`src/rtl/user_str_rr_arbiter.sv`:
```
// Four-way round-robin merge of 64-bit user streams into one tagged stream.
// Bursts of up to MAX_BURST beats per grant, one-entry output register, per-stream beat counters.
module user_str_rr_arbiter #(
    parameter int DATA_W    = 64,
    parameter int MAX_BURST = 16,
    parameter int CNT_W     = 32
) (
    input  logic                  i_user_clk,
    input  logic                  i_rst,
    input  logic [3:0]            i_str_data_valid,
    output logic [3:0]            o_str_ack,
    input  logic [4*DATA_W-1:0]   i_str_data,
    output logic                  o_data_valid,
    input  logic                  i_ack,
    output logic [DATA_W-1:0]     o_data,
    output logic [1:0]            o_str_id,
    output logic                  o_last,
    output logic [4*CNT_W-1:0]    o_beat_cnt,
    output logic                  o_busy
);

    typedef enum logic {
        ST_IDLE  = 1'b0,
        ST_BURST = 1'b1
    } state_t;

    localparam int              BCNT_W   = 9;
    localparam logic [BCNT_W-1:0] LAST_CNT = BCNT_W'(MAX_BURST - 1);

    state_t              state_q, state_d;
    logic [1:0]          grant_q, grant_d;
    logic [1:0]          ptr_q, ptr_d;
    logic [BCNT_W-1:0]   bcnt_q, bcnt_d;
    logic                vld_q, vld_d;
    logic [DATA_W-1:0]   data_q, data_d;
    logic [1:0]          id_q, id_d;
    logic                last_q, last_d;
    logic [CNT_W-1:0]    cnt_q [4];
    logic [CNT_W-1:0]    cnt_d [4];

    logic                load_ok_s;
    logic                accept_s;

    // First requester strictly after ptr in cyclic order ptr+1 .. ptr+4.
    function automatic logic [1:0] rr_pick(input logic [1:0] ptr, input logic [3:0] req);
        logic [1:0] idx;
        logic [1:0] sel;
        logic       found;
        sel   = ptr;
        found = 1'b0;
        for (int k = 1; k <= 4; k++) begin
            idx = ptr + 2'(k);
            if (!found && req[idx]) begin
                sel   = idx;
                found = 1'b1;
            end else begin
                found = found;
            end
        end
        return sel;
    endfunction

    // Handshake terms; ack never looks at the input valids.
    always_comb begin
        load_ok_s = ~vld_q | i_ack;
        accept_s  = (state_q == ST_BURST) & load_ok_s & i_str_data_valid[grant_q];
        o_str_ack = 4'b0000;
        if ((state_q == ST_BURST) && load_ok_s) begin
            o_str_ack[grant_q] = 1'b1;
        end else begin
            o_str_ack = 4'b0000;
        end
    end

    // Next-state: output register, arbitration FSM and beat counters.
    always_comb begin
        state_d = state_q;
        grant_d = grant_q;
        ptr_d   = ptr_q;
        bcnt_d  = bcnt_q;
        vld_d   = vld_q;
        data_d  = data_q;
        id_d    = id_q;
        last_d  = last_q;
        for (int n = 0; n < 4; n++) begin
            cnt_d[n] = cnt_q[n];
        end

        if (accept_s) begin
            vld_d  = 1'b1;
            data_d = i_str_data[int'(grant_q)*DATA_W +: DATA_W];
            id_d   = grant_q;
            last_d = (bcnt_q == LAST_CNT);
            cnt_d[grant_q] = cnt_q[grant_q] + CNT_W'(1);
        end else if (vld_q && i_ack) begin
            vld_d = 1'b0;
        end else begin
            vld_d = vld_q;
        end

        case (state_q)
            ST_IDLE: begin
                if (|i_str_data_valid) begin
                    grant_d = rr_pick(ptr_q, i_str_data_valid);
                    bcnt_d  = {BCNT_W{1'b0}};
                    state_d = ST_BURST;
                end else begin
                    state_d = ST_IDLE;
                end
            end
            ST_BURST: begin
                if (load_ok_s) begin
                    if (i_str_data_valid[grant_q]) begin
                        bcnt_d = bcnt_q + BCNT_W'(1);
                        if (bcnt_q == LAST_CNT) begin
                            ptr_d   = grant_q;
                            state_d = ST_IDLE;
                        end else begin
                            state_d = ST_BURST;
                        end
                    end else begin
                        // Source went quiet: release; tag a still-held beat as the burst end.
                        ptr_d   = grant_q;
                        state_d = ST_IDLE;
                        if (vld_q && !i_ack) begin
                            last_d = 1'b1;
                        end else begin
                            last_d = last_d;
                        end
                    end
                end else begin
                    state_d = ST_BURST;
                end
            end
            default: begin
                state_d = ST_IDLE;
            end
        endcase
    end

    // State registers with synchronous active-low reset.
    always_ff @(posedge i_user_clk) begin
        if (!i_rst) begin
            state_q <= ST_IDLE;
            grant_q <= 2'd0;
            ptr_q   <= 2'd3;
            bcnt_q  <= {BCNT_W{1'b0}};
            vld_q   <= 1'b0;
            data_q  <= {DATA_W{1'b0}};
            id_q    <= 2'd0;
            last_q  <= 1'b0;
            for (int n = 0; n < 4; n++) begin
                cnt_q[n] <= {CNT_W{1'b0}};
            end
        end else begin
            state_q <= state_d;
            grant_q <= grant_d;
            ptr_q   <= ptr_d;
            bcnt_q  <= bcnt_d;
            vld_q   <= vld_d;
            data_q  <= data_d;
            id_q    <= id_d;
            last_q  <= last_d;
            for (int n = 0; n < 4; n++) begin
                cnt_q[n] <= cnt_d[n];
            end
        end
    end

    // Output mapping from registered state.
    always_comb begin
        o_data_valid = vld_q;
        o_data       = data_q;
        o_str_id     = id_q;
        o_last       = last_q;
        o_busy       = (state_q == ST_BURST) | vld_q;
        o_beat_cnt   = {(4*CNT_W){1'b0}};
        for (int n = 0; n < 4; n++) begin
            o_beat_cnt[n*CNT_W +: CNT_W] = cnt_q[n];
        end
    end

endmodule

```
`config.mk`:
```
export PLATFORM = ihp-sg13g2
export DESIGN_NAME = user_str_rr_arbiter
export DESIGN_NICKNAME = d
export VERILOG_FILES = /design/src/rtl/user_str_rr_arbiter.sv
export SDC_FILE = /design/constraint.sdc
export NUM_CORES = 1
export LEC_CHECK = 0
export ABC_CLOCK_PERIOD_IN_PS = 1700
export BUFFER_PORTS_ARGS = -buffer_cell sg13g2_buf_2
export CAP_MARGIN = 20
export CORE_MARGIN = 24
export CORE_UTILIZATION = 40
export DETAILED_ROUTE_END_ITERATION = 10
export GPL_TIMING_DRIVEN = 0
export PLACE_DENSITY_LB_ADDON = 0.1
export SLEW_MARGIN = 5
export SYNTH_ARGS = -nofsm -noshare
export SYNTH_HDL_FRONTEND = slang
export SYNTH_SLANG_ARGS = --single-unit
```
`constraint.sdc`:
```
create_clock -name i_user_clk -period 1.7 [get_ports i_user_clk]
set_clock_uncertainty 0.15 [all_clocks]
set_input_delay 0.17 -clock i_user_clk [delete_from_list [all_inputs] [get_ports i_user_clk]]
set_output_delay 0.17 -clock i_user_clk [all_outputs]
set_load 0.1 [all_outputs]
```
# ---- Word level (Yosys, flattened, before mapping)
# Memories as Yosys holds them, arrays and structs flattened. A register that Yosys moved wholly into a read port is not among the register bits.
# Cells that the tools add are included.
dict set report totals {
  ff_bits 82
  latch_bits 0
  ram_bits 128
  mem_bits_ro 0
  in_bits 263
  out_inout_bits 201
  word_cells 112
  n_memories 1
}
# name depth word_bits rd rd_ports_with_merged_regs write_ports line_no
set mem_list {}
lappend mem_list {cnt_q 4 32 5 1 4 38} ;# logic [CNT_W-1:0] cnt_q [4];
dict set report classes {
  add_sub_neg 5
  multipliers 0
  div_mod_pow 0
  magnitude_cmp 8
  eq_ne 5
  n_shift 1
  mux 56
  bitwise_logic 11
  reduce_logical 17
}
# operator n
set op_table {}
lappend op_table {{$shiftx 256x9->64} 1}
lappend op_table {{$mux 32} 5}
lappend op_table {{$bwmux 128} 1}
lappend op_table {{$mux 128} 1}
lappend op_table {{$demux 32 s2} 1}
lappend op_table {{$add 32x1->32 const B} 1}
lappend op_table {{$mux 1} 28}
lappend op_table {{$mux 9} 3}
lappend op_table {{$pmux 9 s2} 1}
lappend op_table {{$mux 2} 8}
lappend op_table {{$lt 2x3->1 const B} 5}
lappend op_table {{$bmux 1 s2} 5}
lappend op_table {{$add 9x1->9 const B} 1}
lappend op_table {{$eq 9x4->1 const B} 1}
lappend op_table {{$logic_and 1x1->1} 8}
lappend op_table {{$ne 2x1->1 const B} 3}
lappend op_table {{$or 1x1->1} 6}
lappend op_table {{$reduce_and 3->1} 2}
lappend op_table {{$add 2x2->2 const B} 2}
lappend op_table {{$logic_not 1->1} 4}
lappend op_table {{$mux 4} 1}
lappend op_table {{$reduce_or 4->1} 1}
lappend op_table {{$ge 3x3->1 const B} 1}
lappend op_table {{$lt 3x1->1 const B} 1}
lappend op_table {{other kinds (10)} 12}

# ---- Longest topological paths before layout
# Gate-level depths: netlist of run 1.
dict set report depth {
  ltp_word 21
  mapped_depth 10
  mapped_depth_nobuf 6
}

# ---- Worst setup path before layout of run 1
# OpenSTA, ideal clock, no wires.
dict set report synth_path {
  path_type {register -> register}
  start {memory cnt_q[2][0]}
  end {memory cnt_q[0][27]}
  setup_time_ns 0.128
  arrival_ns 1.743
  t_required_ns 1.422
  path_slack_ns -0.321
  stages_incl_launch_ff 10
  n_path_buf 3
  synth_period_minus_slack_ns 2.021
  cell_sequence {dfrbpq_1 mux4_1 buf_4 nand4_1 buf_4 nor3_2 buf_8 nand4_1 xor2_1 a21oi_1}
}
# element line_no
set synth_lines {}
lappend synth_lines {{from (decl)} 38}

==> metrics.yaml, run 1 <==
timing:
  hold_slack_ps: 60.6
  setup_viol: 108
  fin_crit_ps: 2080
  totalNegativeSetupSlack_ps: -28030
  finalCritPeriodShare_pct: 123
  layout_setup_ws_ps: -383
  tightest_slew_ps: 404
  drv_fanout: 0
  max_freq_ghz: 0.480
  slew_headroom_pct: 83.9
  rsz0062_at_grt: "yes"
  slew_violations: 0
  hold_viol: 0
layout:
  regArea_um2: 10600
  nFillCells: 2847
  n_antenna_cell: 0
  multiInputGateArea_um2: 10100
  syn2layout_area_growth_pct: 44.1
  layout-drive-gt1-share_pct: 37.1
  final_util_pct: 58.7
  final_nets: 2235
setup_path:
  endpoint_kind: "register"
  cp_cell_sequence: "buf_1, buf_8, buf_8, mux4_1, nand4_1, buf_1, nor2_2, buf_8, buf_16, nand4_1, xor2_1, buf_2, a21oi_2"
  rr_endpoint: "cnt_q[0][25]"
  cp_max_fo: 8
  cpMostUsedCell: "buf_8"
  reg2reg_depth: 13
  cp-start-kind: "register"
  arrival_ps: 2120
  slowest_delay_ps: 270
  worst_path_max_delay_cell: "mux4_1"
  r2r_slack_ps: -380
  cp.required_ps: 1740
  criticalPathCategory: "reg -> reg"
outcome:
  status: "finished, violations left"
  violations: "setup timing"
power_and_ir_drop:
  power_w: 0.0146
  power.leakage_nw: 1550
  worst_ir_drop_vdd_mv: 7.58
  p_per_area_nw_per_um2: 476
logic_synthesis:
  synth.avg_cell_area_um2: 19.0
  ys_seq_elements: 212
  synth.distinct_cells: 31
  ys_seq_area_share_pct: 48.8
  yosysWarnings: 1
  synth_ff_type: "dfrbpq_1"
  yosysTopAreaCellShare_pct: 48.8
  yosys-top-cells-area: "dfrbpq_1 49%, mux4_1 17%, a21oi_1 7.0%"
  yosysTopAreaCell: "dfrbpq_1"
  synth_cells: 1122
  syn_area_um2: 21300
drt:
  wl_metal3_um: 32500
  wl_metal4_um: 2940
  dr_total_vias: 11568
  drtIter0Drc: 769
  drc: 0
  ant_nets: 0
  dr.pass1.iters: 5
  detail_route.vias_per_cell: 5.87
  drt-metal2-wl_um: 36500
  drt_wl_total_um: 71900
  wl_per_cell_um: 36.5
clock_network:
  tritoncts: "done"
  cts_htree_levels: 2
  path_clk_slew_ps: 30
  cts.sink_count: 212
  clockRootBuffer: "buf_8"
  clock_latency_ps: 310
  cts_buffers: 32
  clock_path_buffers: 3
floorplan:
  dieArea_um2: 77700
  start_util_pct: 40.7
  coreArea_um2: 52300
  die_w_um: 279
  io_pins: 464
  fp-row-count: 60
  taps: 0
  die_h_um: 279
placed_design:
  port_buffers: 458
  place_congestion: 0.631
  hpwl_um: 58400
  pre_cts_ws_ps: -1660
grt:
  grt_pass1_vias: 11881
  grt_usage_pct: 11.7
  grt_max_degree: 9
  antenna_found_initial: 0
  grt-ovfl-total: 0
  grt_pass1_wl_um: 99600
worst_hold_path:
  holdCritStartpoint: "i_rst"
  worstHoldPathType: "in -> reg"
  min_path_cells: 4
  hold_end: "cnt_q[3][30]"
flow_run:
  max_cap_violations: 0
==> critical path, delay by kind of cell, from the launching register on <==
family	cells	cell delay [ps]
muxes	1	270
AOI/OAI and AO/OA	1	70
buffers and inverters	7	710
and+or+nand+nor	3	430
DFF	1	210
xor gates and xnor gates	1	120
==> sequential cells by signal (all words and copies together), names as in the netlist, named ones only <==
register      cells
grant_q           2
bcnt_q            9
o_data_valid      1
o_last            1
state_q           1
o_data           64
o_str_id          2
cnt_q           128
ptr_q             2
==> logic make-up after synthesis <==
kind of cell,synth area share (%)
AO/OA/AOI/OAI,11.2
flip-flops,48.8
buffers and inverters,5.08
multiplexers,18.0
XOR/XNOR,2.05
AND/OR/NAND/NOR,14.9
other,0.0341
==> layer usage <==
layer / track usage, % / share of wire [%] / vias to the layer above
Metal2: 28.1 / 51 / 5429
Metal4: 0.544 / 4.1 / 0
Metal5: 0 / 0 / -
Metal1: - / - / 5793
Metal3: 18.9 / 45 / 346
==> layout by cell type, fill, tap and decap left out, drive strengths merged <==
| cell type | instances |
|---|---|
| a21oi | 165 |
| nand2 | 163 |
| nor3 | 44 |
| nand3b | 3 |
| xnor2 | 6 |
| nor4 | 6 |
| or2 | 6 |
| o21ai | 93 |
| nor2b | 1 |
| mux2 | 7 |
| buf | 747 |
| xor2 | 24 |
| nor2 | 97 |
| mux4 | 97 |
| nand4 | 18 |
| inv | 16 |
| and4 | 4 |
| and2 | 11 |
| a221oi | 3 |
| nand3 | 28 |
| nand2b | 7 |
| tiehi | 212 |
| dlygate4sd3 | 1 |
| and3 | 1 |
| dfrbpq | 212 |
==> worst max-delay path by stage <==
stage / from / endpoint
2_1_floorplan: cnt_q[2][0] / cnt_q[0][27]
3_3_place_gp: register / cnt_q[0][30]
3_5_place_dp: register / cnt_q[1][25]
4_1_cts: register / cnt_q[2][30]
5_1_grt: register / cnt_q[0][26]
6_report: register / cnt_q[0][25]
==> cell usage after synthesis, types with 6 or more instances <==
library cell / n
nand2_1: 163
xnor2_1: 6
nor2_1: 96
o21ai_1: 93
a21oi_1: 165
inv_1: 15
nand2b_1: 7
and2_1: 11
nor3_1: 42
xor2_1: 24
mux2_1: 7
buf_1: 94
nand4_1: 18
mux4_1: 97
or2_1: 6
dfrbpq_1: 212
nand3_1: 28
==> power by group <==
group	internal (W)	switching (W)
registers	0.00715	0.000133
clock network	0.00260	0.00150
logic	0.00125	0.00195
==> metrics by stage <==
| stage | instance area, µm² | std cells |
|---|---|---|
| 6_report | 30700 | 1972 |
| 5_1_grt | 30700 | 1972 |
| 4_1_cts | 30200 | 1951 |
| 3_5_place_dp | 27800 | 1882 |
| 3_3_place_gp | 27200 | 1791 |
| 2_1_floorplan | 23000 | 1333 |
==> final cells by class <==
class	instances	share of cell area, %
Clock buffer	33	4.53
Inverter	15	0.272
Clock inverter	1	0.0355
Sequential cell	212	34.5
Tie cell	212	5.02
Timing Repair Buffer	612	19.5
Multi-Input combinational cell	784	32.9
Buffer	103	3.33
==> timing repair <==
action                                  CTS  global route
gates resized for setup                 125            58
endpoints found under the setup margin  209           183
pin swaps                                38            23
hold endpoints to repair                  1             0
setup buffers                            36            28
hold buffers                              1             0
No activity file was read; power rests on OpenSTA's default activity.
==> run 2, diff against run 1 <==
- GPL_TIMING_DRIVEN: 0 -> default
==> metrics.yaml, run 2 (synthesis results as in run 1) <==
outcome:
  status: "finished, violations left"
  violations: "setup timing"
power_and_ir_drop:
  power.leakage_nw: 1570
  p_switching_w: 0.00342
  worst_ir_drop_vdd_mv: 16.2
  p_int_w: 0.0109
  p_per_area_nw_per_um2: 474
  seq_power_share_pct: 50.9
  p_clk_share_pct: 28.3
  p_sw_share_pct: 23.9
  power_w: 0.0143
  comb_power_share_pct: 20.8
drt:
  wl_per_cell_um: 32.4
  detail_route.vias_per_cell: 5.59
  drc: 0
  dr_total_vias: 11001
  drt_wl_total_um: 63800
  ant_nets: 0
  drtIter0Drc: 496
  dr.pass1.iters: 4
layout:
  final_cell_mix: "510 x buf_2, 212 x tiehi, 163 x buf_1, 158 x nand2_1, 144 x a21oi_1"
  syn2layout_area_growth_pct: 42.1
  n_antenna_cell: 0
  layout-drive-gt1-share_pct: 36.9
  largest_reg_flops: 128
  final_common_cell: "buf_2"
  largest-register: "cnt_q"
  final_nets: 2232
  nFillCells: 2817
timing:
  totalNegativeSetupSlack_ps: -8710
  hold_slack_ps: 65.8
  finalCritPeriodShare_pct: 110
  hold_viol: 0
  layout_setup_ws_ps: -162
  rsz0062_at_grt: "yes"
  fin_crit_ps: 1860
  tightest_slew_ps: 304
  setup_viol: 92
  max_freq_ghz: 0.537
  drv_fanout: 0
  slew_violations: 0
  slew_headroom_pct: 87.9
placed_design:
  place_congestion: 0.627
  hpwl_um: 52700
  port_buffers: 463
  pre_cts_ws_ps: -245
clock_network:
  clockRootBuffer: "buf_8"
  cts_buffers: 32
  cts_htree_levels: 2
  cts.sink_count: 212
  path_clk_slew_ps: 30
  clock_path_buffers: 3
  clock_latency_ps: 300
  tritoncts: "done"
floorplan:
  fp-row-count: 60
  start_util_pct: 40.7
  taps: 0
  die_w_um: 279
  die_h_um: 279
  io_pins: 464
  coreArea_um2: 52300
  dieArea_um2: 77700
setup_path:
  criticalPathCategory: "reg -> reg"
  cp_max_fo: 8
  endpoint_kind: "register"
  arrival_ps: 1890
  cp-start-kind: "register"
  cp.required_ps: 1720
grt:
  grt_pass1_vias: 11659
  grt_pass1_wl_um: 90700
  grt_usage_pct: 10.3
  grt-ovfl-total: 0
  grt_max_degree: 9
  antenna_found_initial: 0
worst_hold_path:
  worstHoldPathType: "in -> reg"
flow_run:
  max_cap_violations: 0
-- run 2: cell count changes in the layout (fill, tap and decap cells not counted), moves of 2 or more --
cell	change
buf_2	+15
buf_8	-2
nor3_2	-4
nor3_1	+4
buf_16	-9
buf_1	-6
-- run 2: worst paths after layout --
path / cells after the start / end / slack, ps / start
setup / recovery: 11 / cnt_q[1][31] / -160 / register
hold / removal: 4 / o_data[54] / 70 / i_str_data[54]
hold reg to reg: 2 / o_data[59] / 140 / o_data[59]
setup reg to reg: 11 / cnt_q[1][31] / -160 / register
-- run 2: power groups by stage --
stage	Combinational [W]	Sequential (W)	Clock [W]
4_1_cts	0.00296	0.00730	0.00411
3_5_place_dp	0.00292	0.00736	0
2_1_floorplan	0.00130	0.00815	0
5_1_grt	0.00316	0.00732	0.00430
6_report	0.00299	0.00730	0.00406
3_3_place_gp	0.00290	0.00735	0
-- run 2: critical path, stage by stage, from the launching register on --
cell	delay (ps)
dfrbpq_2	190
buf_8	110
buf_2	100
mux4_1	220
nand3_1	100
buf_4	100
nor4_2	190
nand4_1	150
buf_4	130
buf_1	80
mux2_1	130
nand3_1	90
-- run 2: cell type report --
| cell class | instances | area (µm²) | area share (%) |
|---|---|---|---|
| clock inverter | 1 | 10.9 | 0.0360 |
| timing repair buffer | 712 | 6630 | 21.9 |
| multi-input combinational | 784 | 10000 | 33.2 |
| inverter | 15 | 81.6 | 0.270 |
| sequential | 212 | 10600 | 34.9 |
| clock buffer | 33 | 1390 | 4.59 |
| tie | 212 | 1540 | 5.09 |
-- run 2: repair_timing --
action,in CTS,in global routing
resized for setup,27,36
setup endpoints to repair,101,113
endpoints found under the hold margin,1,0
setup buffers,13,19
hold buffers,1,0
pin swaps,19,40
-- run 2: per-layer routing --
metal	vias up	part of all wire (%)	wire length (µm)	track usage, %
Metal3	180	46	29200	17.0
Metal1	5772	-	-	-
Metal4	4	2.0	1250	0.156
Metal2	5045	52	33400	24.9
Metal5	-	0.049	31	0
-- run 2: metrics by stage --
step	instances	instance area (µm²)	util, %
3_3_place_gp	1904	28200	54.0
2_1_floorplan	1333	23000	-
5_1_grt	1969	30200	57.9
4_1_cts	1952	29900	57.2
6_report	1969	30200	57.9
3_5_place_dp	1904	28200	54.0
==> run 3, diff against run 2 <==
--- a/config.mk
+++ b/config.mk
@@ -12,4 +12,6 @@
 export CORE_UTILIZATION = 40
+export CTS_BUF_LIST = sg13g2_buf_16
 export DETAILED_ROUTE_END_ITERATION = 10
 export PLACE_DENSITY_LB_ADDON = 0.1
+export SETUP_SLACK_MARGIN = 0.02
 export SLEW_MARGIN = 5
==> constraint.sdc (replaced) <==
create_clock -name i_user_clk -period 1.7 [get_ports i_user_clk]
set_clock_uncertainty 0.15 [all_clocks]
set_input_delay 0 -clock i_user_clk [delete_from_list [all_inputs] [get_ports i_user_clk]]
set_output_delay 0 -clock i_user_clk [all_outputs]
set_load 0.1 [all_outputs]
==> metrics.yaml, run 3 (synthesis results as in run 1) <==
outcome:
  status: "finished, violations left"
  violations: "setup timing"
power_and_ir_drop:
  p_clk_share_pct: 28.9
  seq_power_share_pct: 48.2
  p_per_area_nw_per_um2: 438
  p_switching_w: 0.00363
  p_sw_share_pct: 24.0
  power.leakage_nw: 1430
  p_int_w: 0.0115
  comb_power_share_pct: 22.9
  worst_ir_drop_vdd_mv: 10.3
floorplan:
  dieArea_um2: 77700
  io_pins: 464
  start_util_pct: 40.7
  coreArea_um2: 52300
  die_h_um: 279
  taps: 0
  fp-row-count: 60
  die_w_um: 279
drt:
  drtIter0Drc: 771
  ant_nets: 0
  drt_wl_total_um: 72500
  detail_route.vias_per_cell: 5.73
  drc: 0
  dr_total_vias: 12633
  dr.pass1.iters: 5
  wl_per_cell_um: 32.9
timing:
  finalCritPeriodShare_pct: 109
  drv_fanout: 0
  layout_setup_ws_ps: -157
  tightest_slew_ps: 290
  hold_viol: 0
  rsz0062_at_grt: "yes"
  slew_violations: 0
  slew_headroom_pct: 88.4
  setup_viol: 92
  fin_crit_ps: 1860
  max_freq_ghz: 0.538
setup_path:
  worst_path_max_delay_cell: "dfrbpq_2"
  endpoint_kind: "register"
  reg2reg_depth: 12
  cp.required_ps: 1680
  cp_max_fo: 6
  r2r_slack_ps: -160
  rr_endpoint: "cnt_q[1][26]"
  cp-start-kind: "register"
  cp_cell_sequence: "buf_8, mux4_1, nand4_1, buf_4, buf_8, nor3_2, buf_8, buf_8, nand4_1, xor2_1, buf_2, a21oi_2"
  cpMostUsedCell: "buf_8"
  criticalPathCategory: "reg -> reg"
  slowest_delay_ps: 220
  arrival_ps: 1840
layout:
  final_cell_mix: "503 x buf_2, 249 x dlygate4sd3_1, 212 x tiehi, 157 x nand2_1, 155 x buf_1"
  regArea_um2: 10600
  layout-drive-gt1-share_pct: 33.3
  n_antenna_cell: 0
  fin_area_um2: 34500
  nFillCells: 2403
  largest_reg_flops: 128
  multiInputGateArea_um2: 10100
  fin_cells: 2205
  syn2layout_area_growth_pct: 62.3
  final_common_cell: "buf_2"
  largest-register: "cnt_q"
  final_nets: 2468
placed_design:
  port_buffers: 463
  place_inst: 1901
  place_area_um2: 28400
  place_congestion: 0.640
  hpwl_um: 51000
grt:
  grt_pass1_vias: 13187
  grt_pass1_wl_um: 104000
  grt-ovfl-total: 0
  grt_usage_pct: 11.9
  grt_max_degree: 9
  antenna_found_initial: 0
clock_network:
  clock_latency_ps: 260
  clockRootBuffer: "buf_16"
  cts_htree_levels: 2
  path_clk_slew_ps: 30
  cts_buffers: 32
  cts.sink_count: 212
  clock_path_buffers: 3
  tritoncts: "done"
worst_hold_path:
  holdCritStartpoint: "i_str_data[71]"
  worstHoldPathType: "in -> reg"
  hold_end: "o_data[7]"
  min_path_cells: 4
flow_run:
  max_cap_violations: 0
run 3: changes by cell type in the layout (fill, tap and decap cells not counted), moves of 3 or more:
cell	before	now
buf_8	26	18
nor2_1	91	83
buf_16	30	41
buf_2	510	503
buf_1	163	155
nor3_1	35	32
dlygate4sd3_1	1	249
nor3_2	9	12
nor2_2	6	14
run 3: critical path: cells and delay by family, from the launching register on:
kind / cells / cell delay (ps)
compound gates: 1 / 60
xor+xnor: 1 / 130
buf+inv: 6 / 610
flops: 1 / 220
mux: 1 / 210
simple gates: 3 / 350
run 3: what timing repair did:
action,CTS,global route
resized for setup,23,43
hold buffers,249,0
endpoints found under the hold margin,84,0
setup endpoints to repair,100,117
cloned,0,0
pin swaps,23,44
setup buffers,12,11
run 3: worst max path at each step:
stage,to,slack [ps],depth (start not counted)
after floorplan,cnt_q[0][30],-60,9
after global placement,cnt_q[0][13],-170,11
after detailed placement,cnt_q[1][26],-180,9
after CTS,cnt_q[1][26],-150,11
after global routing,cnt_q[2][17],-290,9
final,cnt_q[1][26],-160,12
run 3: layout make-up:
cell class,count,area share (%)
multi-input combinational,784,29.2
inverter,15,0.236
clock buffer,33,4.33
tie,212,4.46
timing repair buffer,948,31.2
clock inverter,1,0.0315
sequential,212,30.6
run 3: metal layers:
metal | global-route usage, % | part of all wire (%) | vias to the layer above | wire [µm]
Metal5 | 0 | 0.076 | - | 55
Metal2 | 28.6 | 51 | 5945 | 36700
Metal1 | - | - | 6256 | -
Metal3 | 18.7 | 44 | 426 | 31600
Metal4 | 1.43 | 5.8 | 6 | 4190
run 3: power by group through the flow:
| stage | sequential (W) | clock (W) | combinational, W |
|---|---|---|---|
| 2_1_floorplan | 0.00815 | 0 | 0.00131 |
| 3_3_place_gp | 0.00735 | 0 | 0.00293 |
| 3_5_place_dp | 0.00735 | 0 | 0.00295 |
| 4_1_cts | 0.00730 | 0.00440 | 0.00336 |
| 5_1_grt | 0.00732 | 0.00458 | 0.00364 |
| 6_report | 0.00730 | 0.00437 | 0.00347 |
run 3: stage by stage:
stage          utilization, %  power (W)  setup slack, ps  TNS, ps  hold WS, ps
2_1_floorplan               -    0.00946            -60.7    -1580         47.5
3_3_place_gp             54.3     0.0103             -172    -7680         83.1
3_5_place_dp             54.3     0.0103             -184    -9920         90.2
4_1_cts                  65.5     0.0151             -147    -8820         8.90
5_1_grt                  66.1     0.0155             -291   -19350         34.7
6_report                 66.1     0.0151             -157    -9330         24.5
